[src/rtl/bus_xfer_ctrl.sv]
// rtl/bus_xfer_ctrl.sv - strobe sequencer for a bank of latch/enable registers
//
// Accepts one MOVE/LOAD/READ request at a time (req_valid/req_ready) and
// walks the register bank through the en -> capture -> latch sequence.
// Ports:
//   clk, rst                clock, synchronous active-high reset
//   req_valid/req_ready     request handshake
//   req_op/src/dst/imm      request fields (00 MOVE, 01 LOAD, 10 READ)
//   reg_data                flattened data_out of all registers
//   latch, en               per-register strobes (one-hot or zero)
//   bus_out                 byte driven to every register's data_in
//   done, err               completion pulse and reject flag
//   rd_valid, rd_data       READ result pulse and held value
module bus_xfer_ctrl #(
    parameter int N_REGS = 4,
    parameter int SEL_W  = 2,
    parameter int DATA_W = 8
) (
    input  logic                     clk,
    input  logic                     rst,
    input  logic                     req_valid,
    output logic                     req_ready,
    input  logic [1:0]               req_op,
    input  logic [SEL_W-1:0]         req_src,
    input  logic [SEL_W-1:0]         req_dst,
    input  logic [DATA_W-1:0]        req_imm,
    input  logic [N_REGS*DATA_W-1:0] reg_data,
    output logic [N_REGS-1:0]        latch,
    output logic [N_REGS-1:0]        en,
    output logic [DATA_W-1:0]        bus_out,
    output logic                     done,
    output logic                     err,
    output logic                     rd_valid,
    output logic [DATA_W-1:0]        rd_data
);

    typedef enum logic [2:0] {
        S_IDLE,
        S_EN,
        S_CAP,
        S_LAT,
        S_RESP
    } state_t;

    localparam logic [1:0] OP_MOVE = 2'b00;
    localparam logic [1:0] OP_LOAD = 2'b01;
    localparam logic [1:0] OP_READ = 2'b10;

    state_t              state;
    state_t              state_nx;
    logic [1:0]          op_q;
    logic [SEL_W-1:0]    src_q;
    logic [SEL_W-1:0]    dst_q;
    logic [DATA_W-1:0]   imm_q;
    logic                err_q;
    logic [DATA_W-1:0]   hold;
    logic [DATA_W-1:0]   rd_q;

    logic                accept;
    logic                src_bad;
    logic                dst_bad;
    logic                req_bad;
    logic [DATA_W-1:0]   src_word;

    assign req_ready = (state == S_IDLE) && !rst;
    assign accept    = req_valid && req_ready;

    // An index is only out of range if the op actually uses it.
    assign src_bad = 32'(req_src) >= N_REGS;
    assign dst_bad = 32'(req_dst) >= N_REGS;
    assign req_bad = (req_op == 2'b11)
                  || (((req_op == OP_MOVE) || (req_op == OP_READ)) && src_bad)
                  || (((req_op == OP_MOVE) || (req_op == OP_LOAD)) && dst_bad);

    // Select the source register's data_out; only meaningful in CAP.
    always_comb begin
        src_word = '0;
        for (int i = 0; i < N_REGS; i++) begin
            if (src_q == SEL_W'(i)) begin
                src_word = reg_data[i*DATA_W +: DATA_W];
            end
        end
    end

    always_comb begin
        state_nx = state;
        case (state)
            S_IDLE: begin
                if (accept) begin
                    if (req_bad) begin
                        state_nx = S_RESP;
                    end else if (req_op == OP_LOAD) begin
                        state_nx = S_LAT;
                    end else begin
                        state_nx = S_EN;
                    end
                end
            end
            S_EN:    state_nx = S_CAP;
            S_CAP:   state_nx = (op_q == OP_MOVE) ? S_LAT : S_RESP;
            S_LAT:   state_nx = S_IDLE;
            S_RESP:  state_nx = S_IDLE;
            default: state_nx = S_IDLE;
        endcase
    end

    always_ff @(posedge clk) begin
        if (rst) begin
            state <= S_IDLE;
            op_q  <= '0;
            src_q <= '0;
            dst_q <= '0;
            imm_q <= '0;
            err_q <= 1'b0;
            hold  <= '0;
            rd_q  <= '0;
        end else begin
            state <= state_nx;
            if (accept) begin
                op_q  <= req_op;
                src_q <= req_src;
                dst_q <= req_dst;
                imm_q <= req_imm;
                err_q <= req_bad;
            end
            // The register refreshed data_out at the end of EN, so CAP sees it.
            if (state == S_CAP) begin
                hold <= src_word;
                if (op_q == OP_READ) begin
                    rd_q <= src_word;
                end
            end
        end
    end

    always_comb begin
        en      = '0;
        latch   = '0;
        bus_out = '0;
        for (int i = 0; i < N_REGS; i++) begin
            en[i]    = (state == S_EN)  && (src_q == SEL_W'(i));
            latch[i] = (state == S_LAT) && (dst_q == SEL_W'(i));
        end
        if (state == S_LAT) begin
            bus_out = (op_q == OP_LOAD) ? imm_q : hold;
        end
    end

    assign done     = (state == S_LAT) || (state == S_RESP);
    assign err      = (state == S_RESP) && err_q;
    assign rd_valid = (state == S_RESP) && !err_q;
    assign rd_data  = rd_q;

endmodule

[config.mk]
export PLATFORM = asap7
export DESIGN_NAME = bus_xfer_ctrl
export DESIGN_NICKNAME = d
export VERILOG_FILES = /design/src/rtl/bus_xfer_ctrl.sv
export SDC_FILE = /design/constraint.sdc
export NUM_CORES = 1
export LEC_CHECK = 0
export ABC_AREA = 1
export CORE_MARGIN = 1
export CORE_UTILIZATION = 35
export CORNER = BC
export CTS_CLUSTER_DIAMETER = 10
export CTS_CLUSTER_SIZE = 28
export DETAILED_ROUTE_END_ITERATION = 12
export DONT_BUFFER_PORTS = 1
export GPL_ROUTABILITY_DRIVEN = 0
export PLACE_DENSITY_LB_ADDON = 0.05
export SYNTH_ARGS = -nofsm -noshare
export SYNTH_HDL_FRONTEND = slang
export SYNTH_SLANG_ARGS = --single-unit
[constraint.sdc]
# times in ps, capacitances in fF
create_clock -name clk -period 150 [get_ports clk]
set_input_delay 30 -clock clk [delete_from_list [all_inputs] [get_ports clk]]
set_output_delay 30 -clock clk [all_outputs]
set_load 0.5 [all_outputs]
==> out/results.tsv, run 1 <==
metric	value	unit
RR Startpoint	state[2]$_SDFFE_PP0P_	
pwr dens	29100	mW/mm2
Reg2Reg Depth	7	
CTS buffer count	5	
worst min path class	primary input to register	
CTS tree	done	
Worst-Skew Late Latency	40	ps
Hold Path Origin	rst	
Synthesized Nets	329	
fin crit share	121	%
Worst Skew	3.53	ps
clk slew on worst S/H paths	28	ps
Port-buffer cells	0	
M4 wire length	55	um
RSZ-0062 raised after global routing	yes	
average via count per standard cell	6.00	
sequential power share	34.4	%
post-synthesis cell count	280	
final setup vio count	36	
max_slew headroom	74.2	%
most common cell in the synthesized netlist	OAI21x1	
top cells by count, synth	OAI21x1, INVx1, DFFHQNx1	
switch share	33.7	%
r2r setup slk	-6	ps
status	finished, violations left	
Setup Crit Path Kind	register to output pin	
final WL	756	um
total chip power	1250	uW
Routed M2 length	299	um
syn_area_per_cell	0.119	um2
peak ir drop on the vdd network	9.63	mV
Synth Cell Area	33.4	um2
row count	35	
RR Endpoint	src_q[1]$_SDFFE_PP0P_	
DPL Wire Length	597	um
Place WS	2.47	ps
dominant register cell in the synthesized netlist	DFFHQNx1	
Leakage Power	0.0272	uW
first-pass GRT wire length	1190	um
detailed-route wire length per cell	1.83	um
final setup margin	-31.7	ps
Hold Path End	err_q$_SDFFE_PP0P_	
vias in the first global route	2522	
vias	2479	
Layout area overhead	28.0	%
Overflow after GRT	0	
switching power total	420	uW
post-synthesis sequential area ratio	29.7	%
final slew viol count	0	
final core occ	46.5	%
Startpoint Class	register	
share of layout cells above drive strength 1	33.2	%
Post-DRT Antenna Nets	0	
Ports	77	
max layer used	M5	
FF+latch count, synth	34	
largest net degree at the start of global routing	23	
post-synth top area cell	DFFHQNx1	
Post-synth ARST share	0	%
nets	391	
Period minus WS final	182	ps
DRT iter0 DRCs	33	
Fmax	5500	MHz
P_int	826	uW
DRC violations left	0	
DIE HEIGHT	11.8	um
Hold Fails Final Rpt	0	
Clock power frac	29.2	%
antenna diode count	0	
Placed Cells	364	
violated checks	setup timing	
Netlist cell types	25	
clk sinks	34	
Die Area	138	um2
Initial DRT Pass Iterations	2	
max_cap viols	0	
clk buf depth	2	
Comb power frac	36.4	%
Yosys top cell area share	29.7	%
hold path cells	3	
H-tree levels	2	
Core ar.	91.9	um2
setup tns final	-612	ps
critical path required time	120	ps
GRT Resource Usage Total	6.88	%
M3 WL	359	um
die extent in x	11.8	um
worst-path maximum fanout	4	
CP Capture Type	output pin	
worst-margin pin slew	82.6	ps
Initial Utilization	36.3	%
fin cells	413	
largest cells by area after synthesis	DFFHQNx1, OAI21x1, NAND2x1	
CP arrival	152	ps
clk root buf	BUFx2	
Yosys warning count	1	
-- per-stage QoR --
step	area, um2	hold WS [ps]
final	42.7	1.56
after global routing	42.7	1.37
after CTS	41.8	1.47
after detailed placement	37.1	31.7
after global placement	37.1	31.6
after floorplan	33.6	31.3
-- placed cells by master (no fill, tap or decap) --
cell / n
NOR2x2: 3
OA21x2: 8
INVx1: 43
OR2x2: 6
INVx2: 3
BUFx2: 34
AOI22x1: 1
AOI21x1: 18
NOR3x1: 2
DFFHQNx2: 2
AOI211x1: 8
BUFx6f: 14
AND2x4: 2
INVx5: 1
NAND2x2: 6
BUFx3: 22
INVx4: 1
BUFx24: 2
DFFHQNx1: 32
OAI21x1: 55
NOR2x1: 20
NAND3x2: 1
OR4x1: 1
AND3x4: 2
BUFx4f: 2
NAND3x1: 6
NAND2x1: 24
INVx3: 5
AND3x1: 9
AO21x1: 10
-- worst max path at each step --
stage | from | end | slack, ps | cells after the start
floorplan | state[2]$_SDFFE_PP0P_ | dst_q[0]$_SDFFE_PP0P_ | -13 | 7
global placement | state[0]$_SDFFE_PP0P_ | bus_out[3] | 2 | 4
detailed placement | state[0]$_SDFFE_PP0P_ | latch[2] | 2 | 4
CTS | state[1]$_SDFFE_PP0P_ | latch[2] | -34 | 4
global route | state[0]$_SDFFE_PP0P_ | req_ready | -38 | 6
finish | state[2]$_SDFFE_PP0P_ | req_ready | -32 | 5
-- sequential cells by signal, indices dropped and copies added, names as in the netlist --
| name | flops |
|---|---|
| hold | 8 |
| imm_q | 8 |
| rd_data | 8 |
| state | 3 |
| dst_q | 2 |
| op_q | 2 |
| src_q | 2 |
| err_q | 1 |
-- area by class of cell --
class | instances | area, um2
tap | 70 | 2.04
timing repair buffer | 67 | 6.31
clock inverter | 1 | 0.0729
sequential | 34 | 9.94
clock buffer | 7 | 1.24
inverter | 52 | 2.54
multi-input combinational | 182 | 20.6
fill | 536 | 49.1
-- layer usage --
layer,global-route usage [%],vias up
M7,0,-
M6,0,0
M5,2.48,0
M4,2.92,61
M3,13.4,115
M2,14.8,1274
M1,-,1029
-- repair_timing --
item	in CTS	in global routing
setup buffers	7	5
hold endpoints to repair	23	0
gates cloned	0	2
resized for setup	19	9
hold buffers	28	0
endpoints found under the setup margin	20	52
pin swaps	6	9
-- worst max-delay path: stages, from the launching register on --
cell	delay (ps)
DFFHQNx2	53
NAND2x2	17
NOR2x2	11
NAND2x2	14
INVx5	6
BUFx6f	11
-- power groups by stage --
stage	logic (uW)	registers, uW	clock network [uW]
3_3_place_gp	374	444	0
6_report	453	429	364
4_1_cts	434	430	367
5_1_grt	476	432	376
3_5_place_dp	374	444	0
2_1_floorplan	310	442	0
-- cells by family (layout without fill, tap and decap cells) --
family	Yosys count	after routing	share of synthesized area [%]
flops	34	34	29.7
compound gates	100	100	35.2
buf+inv	64	127	10.7
simple gates	82	82	24.4
(Power assumes the default switching activity.)
==> run 2: changes to the inputs <==
Settings changed: CELL_PAD_IN_SITES_DETAIL_PLACEMENT from default to 1, CELL_PAD_IN_SITES_GLOBAL_PLACEMENT from default to 2.
==> run 2 against run 1 <==
Register-to-register slack got worse by 9.7 ps; worst hold slack gained 3.4 ps; setup slack got worse by 5.5 ps; the run still ends with setup timing unresolved; critical path depth fell by 1; fmax decreased by 2.9%; largest power group unchanged; highest routed layer unchanged; critical endpoint is now latch[0]; final area fell by 0.99%; combinational power up 3%.
==> out/results.tsv, run 2 (synthesized netlist as in run 1, its figures left out) <==
metric	value	unit
status	finished, violations left	
violated checks	setup timing	
P_int	678	uW
Initial DRT Pass Iterations	2	
share of layout cells above drive strength 1	34.2	%
Worst-Skew Late Latency	40	ps
RSZ-0062 raised after global routing	yes	
detailed-route wire length per cell	1.85	um
DRT iter0 DRCs	31	
crit-path max cell delay	53	ps
Comb power frac	42.5	%
DIE HEIGHT	11.8	um
M3 WL	366	um
die extent in x	11.8	um
H-tree levels	2	
CP Capture Type	output pin	
Overflow after GRT	0	
Ports	77	
slowest CP cell	DFFHQNx2	
GRT Resource Usage Total	6.91	%
final setup margin	-37.2	ps
clk sinks	34	
Port-buffer cells	0	
critical path required time	120	ps
max_slew headroom	74.2	%
RR Endpoint	imm_q[6]$_SDFFE_PP0P_	
antenna diode count	0	
vias	2498	
Reg2Reg Depth	9	
final WL	762	um
DP Area	37.1	um2
CTS buffer count	5	
fin area	42.3	um2
Post-DRT Antenna Nets	0	
nets	390	
Die Area	138	um2
switch share	38.0	%
clk buf depth	2	
Core ar.	91.9	um2
sequential power share	39.4	%
r2r setup slk	-16	ps
CP arrival	157	ps
CP Cell Sequence	INVx2 -> AND3x4 -> BUFx6f -> AND3x1	
most frequent cells in the layout	OAI21x1, INVx1, BUFx2	
row count	35	
first-pass GRT wire length	1200	um
max_cap viols	0	
DPL Wire Length	588	um
largest net degree at the start of global routing	23	
Fmax	5340	MHz
Period minus WS final	187	ps
clk slew on worst S/H paths	27	ps
pwr dens	25800	mW/mm2
average via count per standard cell	6.06	
Placed Cells	363	
Hold Path Origin	reg_data[31]	
worst setup path start	state[0]$_SDFFE_PP0P_	
worst-margin pin slew	82.7	ps
final setup vio count	51	
Leakage Power	0.0269	uW
switching power total	416	uW
final slew viol count	0	
most common cell after layout, fill and taps aside	OAI21x1	
peak ir drop on the vdd network	6.17	mV
Initial Utilization	36.3	%
CTS tree	done	
clk root buf	BUFx2	
Routed M2 length	295	um
fin cells	412	
M4 wire length	54	um
worst min path class	primary input to register	
Layout area overhead	26.8	%
Hold Fails Final Rpt	0	
DRC violations left	0	
worst-path maximum fanout	5	
final hold slack	5.00	ps
Worst Skew	3.97	ps
Setup Crit Path Kind	register to output pin	
critical path endpoint	latch[0]	
Clock power frac	18.1	%
RR Startpoint	state[2]$_SDFFE_PP0P_	
Startpoint Class	register	
fin crit share	125	%
vias in the first global route	2607	
-- run 2: cell count changes in the layout (fill, tap and decap cells not counted), moves of 2 or more --
cell     change
INVx2        +2
INVx1        -2
BUFx24       -2
BUFx12f      +2
-- run 2: area by class of cell --
type / instances / area (um2)
Tap cell: 70 / 2.04
Inverter: 52 / 2.57
Fill cell: 634 / 49.5
Clock inverter: 2 / 0.146
Sequential cell: 34 / 9.96
Multi-Input combinational cell: 182 / 20.6
Clock buffer: 6 / 0.481
Timing Repair Buffer: 66 / 6.52
-- run 2: how the worst min path moves through the flow --
stage,cells after the start,end
after floorplan,2,imm_q[0]$_SDFFE_PP0P_
after global placement,2,imm_q[1]$_SDFFE_PP0P_
after detailed placement,2,imm_q[7]$_SDFFE_PP0P_
after CTS,3,imm_q[4]$_SDFFE_PP0P_
after global routing,3,rd_data[3]$_SDFFE_PP0P_
final,3,hold[7]$_SDFFE_PP0P_
-- run 2: per-layer routing --
| metal | share of wire [%] | track usage [%] | vias up |
|---|---|---|---|
| M1 | - | - | 1027 |
| M2 | 39 | 14.5 | 1313 |
| M3 | 48 | 13.6 | 102 |
| M4 | 7.1 | 2.86 | 56 |
| M5 | 5.9 | 2.93 | 0 |
| M6 | 0 | 0 | 0 |
| M7 | 0 | 0 | - |
-- run 2: timing repair --
| action | CTS | global route |
|---|---|---|
| setup buffers | 6 | 6 |
| endpoints found under the hold margin | 23 | 3 |
| pin swaps | 20 | 20 |
| hold buffers | 26 | 3 |
| gates resized for setup | 20 | 11 |
| endpoints found under the setup margin | 31 | 54 |
| gates cloned | 1 | 0 |
-- run 2: through the flow --
step	util (%)	worst slack (ps)	TNS (ps)	power, uW
finish	46.1	-37.2	-929	1090
detailed placement	40.4	-2.23	-26.3	821
CTS	44.9	-37.0	-719	1080
floorplan	-	-12.7	-159	752
global route	46.1	-43.9	-1261	1140
global placement	40.4	-1.68	-17.8	820
-- run 2: power groups by stage --
stage	Clock [uW]	Sequential (uW)	Combinational, uW
floorplan	0	442	310
global placement	0	444	376
detailed placement	0	444	376
CTS	203	432	445
global route	214	434	487
finish	198	431	465
-- run 2: worst max-delay path, delay by kind of cell (launching register included) --
family	cells	cell delay [ps]
buffers and inverters	2	24
and+or+nand+nor	2	39
DFF	1	53
==> run 3: changes to the inputs <==
Settings changed: CORE_ASPECT_RATIO from default to 1.75.
==> run 3 against run 2 <==
The run still ends with setup timing unresolved; largest power group unchanged; clock power increased by 37%; die area up 1.1%; critical path type unchanged; clock skew decreased by 2.2 ps; sequential share of layout area decreased by 0.11 points; highest routed layer unchanged; global-route usage up 0.20 points; final area grew 0.17%; critical path depth down 1; sequential power about the same.
==> out/results.tsv, run 3 (synthesized netlist as in run 1, its figures left out) <==
metric	value	unit
switching power total	403	uW
DRT iter0 DRCs	3	
Fmax	5240	MHz
final setup margin	-40.7	ps
max_cap viols	0	
Period minus WS final	191	ps
worst-margin pin slew	87.5	ps
violated checks	setup timing	
Startpoint Class	register	
RR Startpoint	state[2]$_SDFFE_PP0P_	
Sequential Area	9.93	um2
r2r setup slk	-10	ps
Hold Path End	op_q[1]$_SDFFE_PP0P_	
DPL Wire Length	633	um
Hold Path Origin	req_op[1]	
Routed M2 length	253	um
Initial Utilization	35.8	%
worst-path maximum fanout	5	
Setup Crit Path Kind	register to output pin	
hold path cells	3	
final setup vio count	46	
Worst Skew	1.76	ps
fin cells	432	
vias in the first global route	2568	
Ports	77	
row count	47	
P_int	741	uW
fin crit share	127	%
Clock power frac	23.7	%
peak ir drop on the vdd network	5.85	mV
RR Endpoint	rd_data[6]$_SDFFE_PP0P_	
Hold Fails Final Rpt	0	
critical path required time	120	ps
final WL	783	um
Reg2Reg Depth	8	
final slew viol count	0	
most common cell after layout, fill and taps aside	OAI21x1	
Overflow after GRT	0	
pwr dens	27000	mW/mm2
RSZ-0062 raised after global routing	yes	
Multi-input gate area	20.3	um2
CTS buffer count	5	
CP Capture Type	output pin	
Worst-Skew Late Latency	41	ps
GRT Resource Usage Total	7.11	%
worst min path class	primary input to register	
vias	2413	
DRC violations left	0	
Die Area	140	um2
first-pass GRT wire length	1230	um
most frequent cells in the layout	OAI21x1, INVx1, DFFHQNx1	
Leakage Power	0.0261	uW
clk slew on worst S/H paths	16	ps
total chip power	1140	uW
status	finished, violations left	
detailed-route wire length per cell	1.81	um
CP arrival	161	ps
clk root buf	BUFx4	
M4 wire length	59	um
CTS tree	done	
clk buf depth	2	
Layout area overhead	27.0	%
final hold slack	1.69	ps
Port-buffer cells	0	
die extent in x	9.38	um
average via count per standard cell	5.59	
Post-DRT Antenna Nets	0	
antenna diode count	0	
max_slew headroom	72.6	%
clk sinks	34	
DIE HEIGHT	14.9	um
switch share	35.2	%
share of layout cells above drive strength 1	31.7	%
final core occ	45.5	%
fillers	659	
Placed Cells	388	
nets	386	
sequential power share	37.8	%
Comb power frac	38.6	%
H-tree levels	2	
Initial DRT Pass Iterations	3	
M3 WL	431	um
largest net degree at the start of global routing	24	
Core ar.	93.2	um2
run 3: cell count changes in the layout (fill, tap and decap cells not counted), sizes merged:
cell and delta:
BUF -2, INV -2
run 3: repair_timing:
action | 4_1_cts | 5_1_grt
hold buffers | 27 | 0
endpoints found under the hold margin | 24 | 0
gates resized for setup | 14 | 10
setup buffers | 3 | 5
gates cloned | 0 | 2
setup endpoints to repair | 20 | 46
pin swaps | 4 | 23
run 3: power groups by stage:
stage          Sequential (uW)  Clock, uW  Combinational, uW
2_1_floorplan              442          0                310
3_3_place_gp               444          0                380
3_5_place_dp               444          0                382
4_1_cts                    433        276                424
5_1_grt                    434        285                463
6_report                   432        271                441
run 3: worst max path at each step:
stage / from / to / slack [ps] / cells past startpoint
after floorplan: state[2]$_SDFFE_PP0P_ / dst_q[0]$_SDFFE_PP0P_ / -13 / 7
after global placement: state[2]$_SDFFE_PP0P_ / imm_q[5]$_SDFFE_PP0P_ / -0.8 / 6
after detailed placement: state[2]$_SDFFE_PP0P_ / imm_q[5]$_SDFFE_PP0P_ / -2 / 6
after CTS: state[2]$_SDFFE_PP0P_ / en[2] / -42 / 3
after global routing: state[0]$_SDFFE_PP0P_ / bus_out[5] / -47 / 5
final: state[2]$_SDFFE_PP0P_ / en[1] / -41 / 3
run 3: layout make-up:
class,instances,area share (%)
repair buffers,62,13.9
inverters,52,6.09
flip-flops and latches,34,23.4
multi-input cells,182,47.9
clock buffers,8,2.20
well taps,94,6.46
run 3: stage by stage:
| step | cell area [um2] | setup TNS (ps) | worst slack, ps |
|---|---|---|---|
| after floorplan | 33.6 | -159 | -12.7 |
| after global placement | 37.9 | -5.61 | -0.826 |
| after detailed placement | 37.9 | -14.2 | -1.73 |
| after CTS | 41.7 | -764 | -41.7 |
| after global routing | 42.4 | -1132 | -46.9 |
| final | 42.4 | -868 | -40.7 |
run 3: worst max-delay path, stage by stage (launching register included):
cell and delay (ps):
DFFHQNx2 51, BUFx3 18, AND3x2 27, AND3x1 20
run 3: layer usage:
layer  global-route usage [%]  up-vias  part of all wire, %
M1                          -     1020                    -
M2                       12.2     1261                   32
M3                       16.2       93                   55
M4                       2.88       39                  7.5
M5                       2.95        0                  5.0
M6                          0        0                    0
M7                          0        -                    0
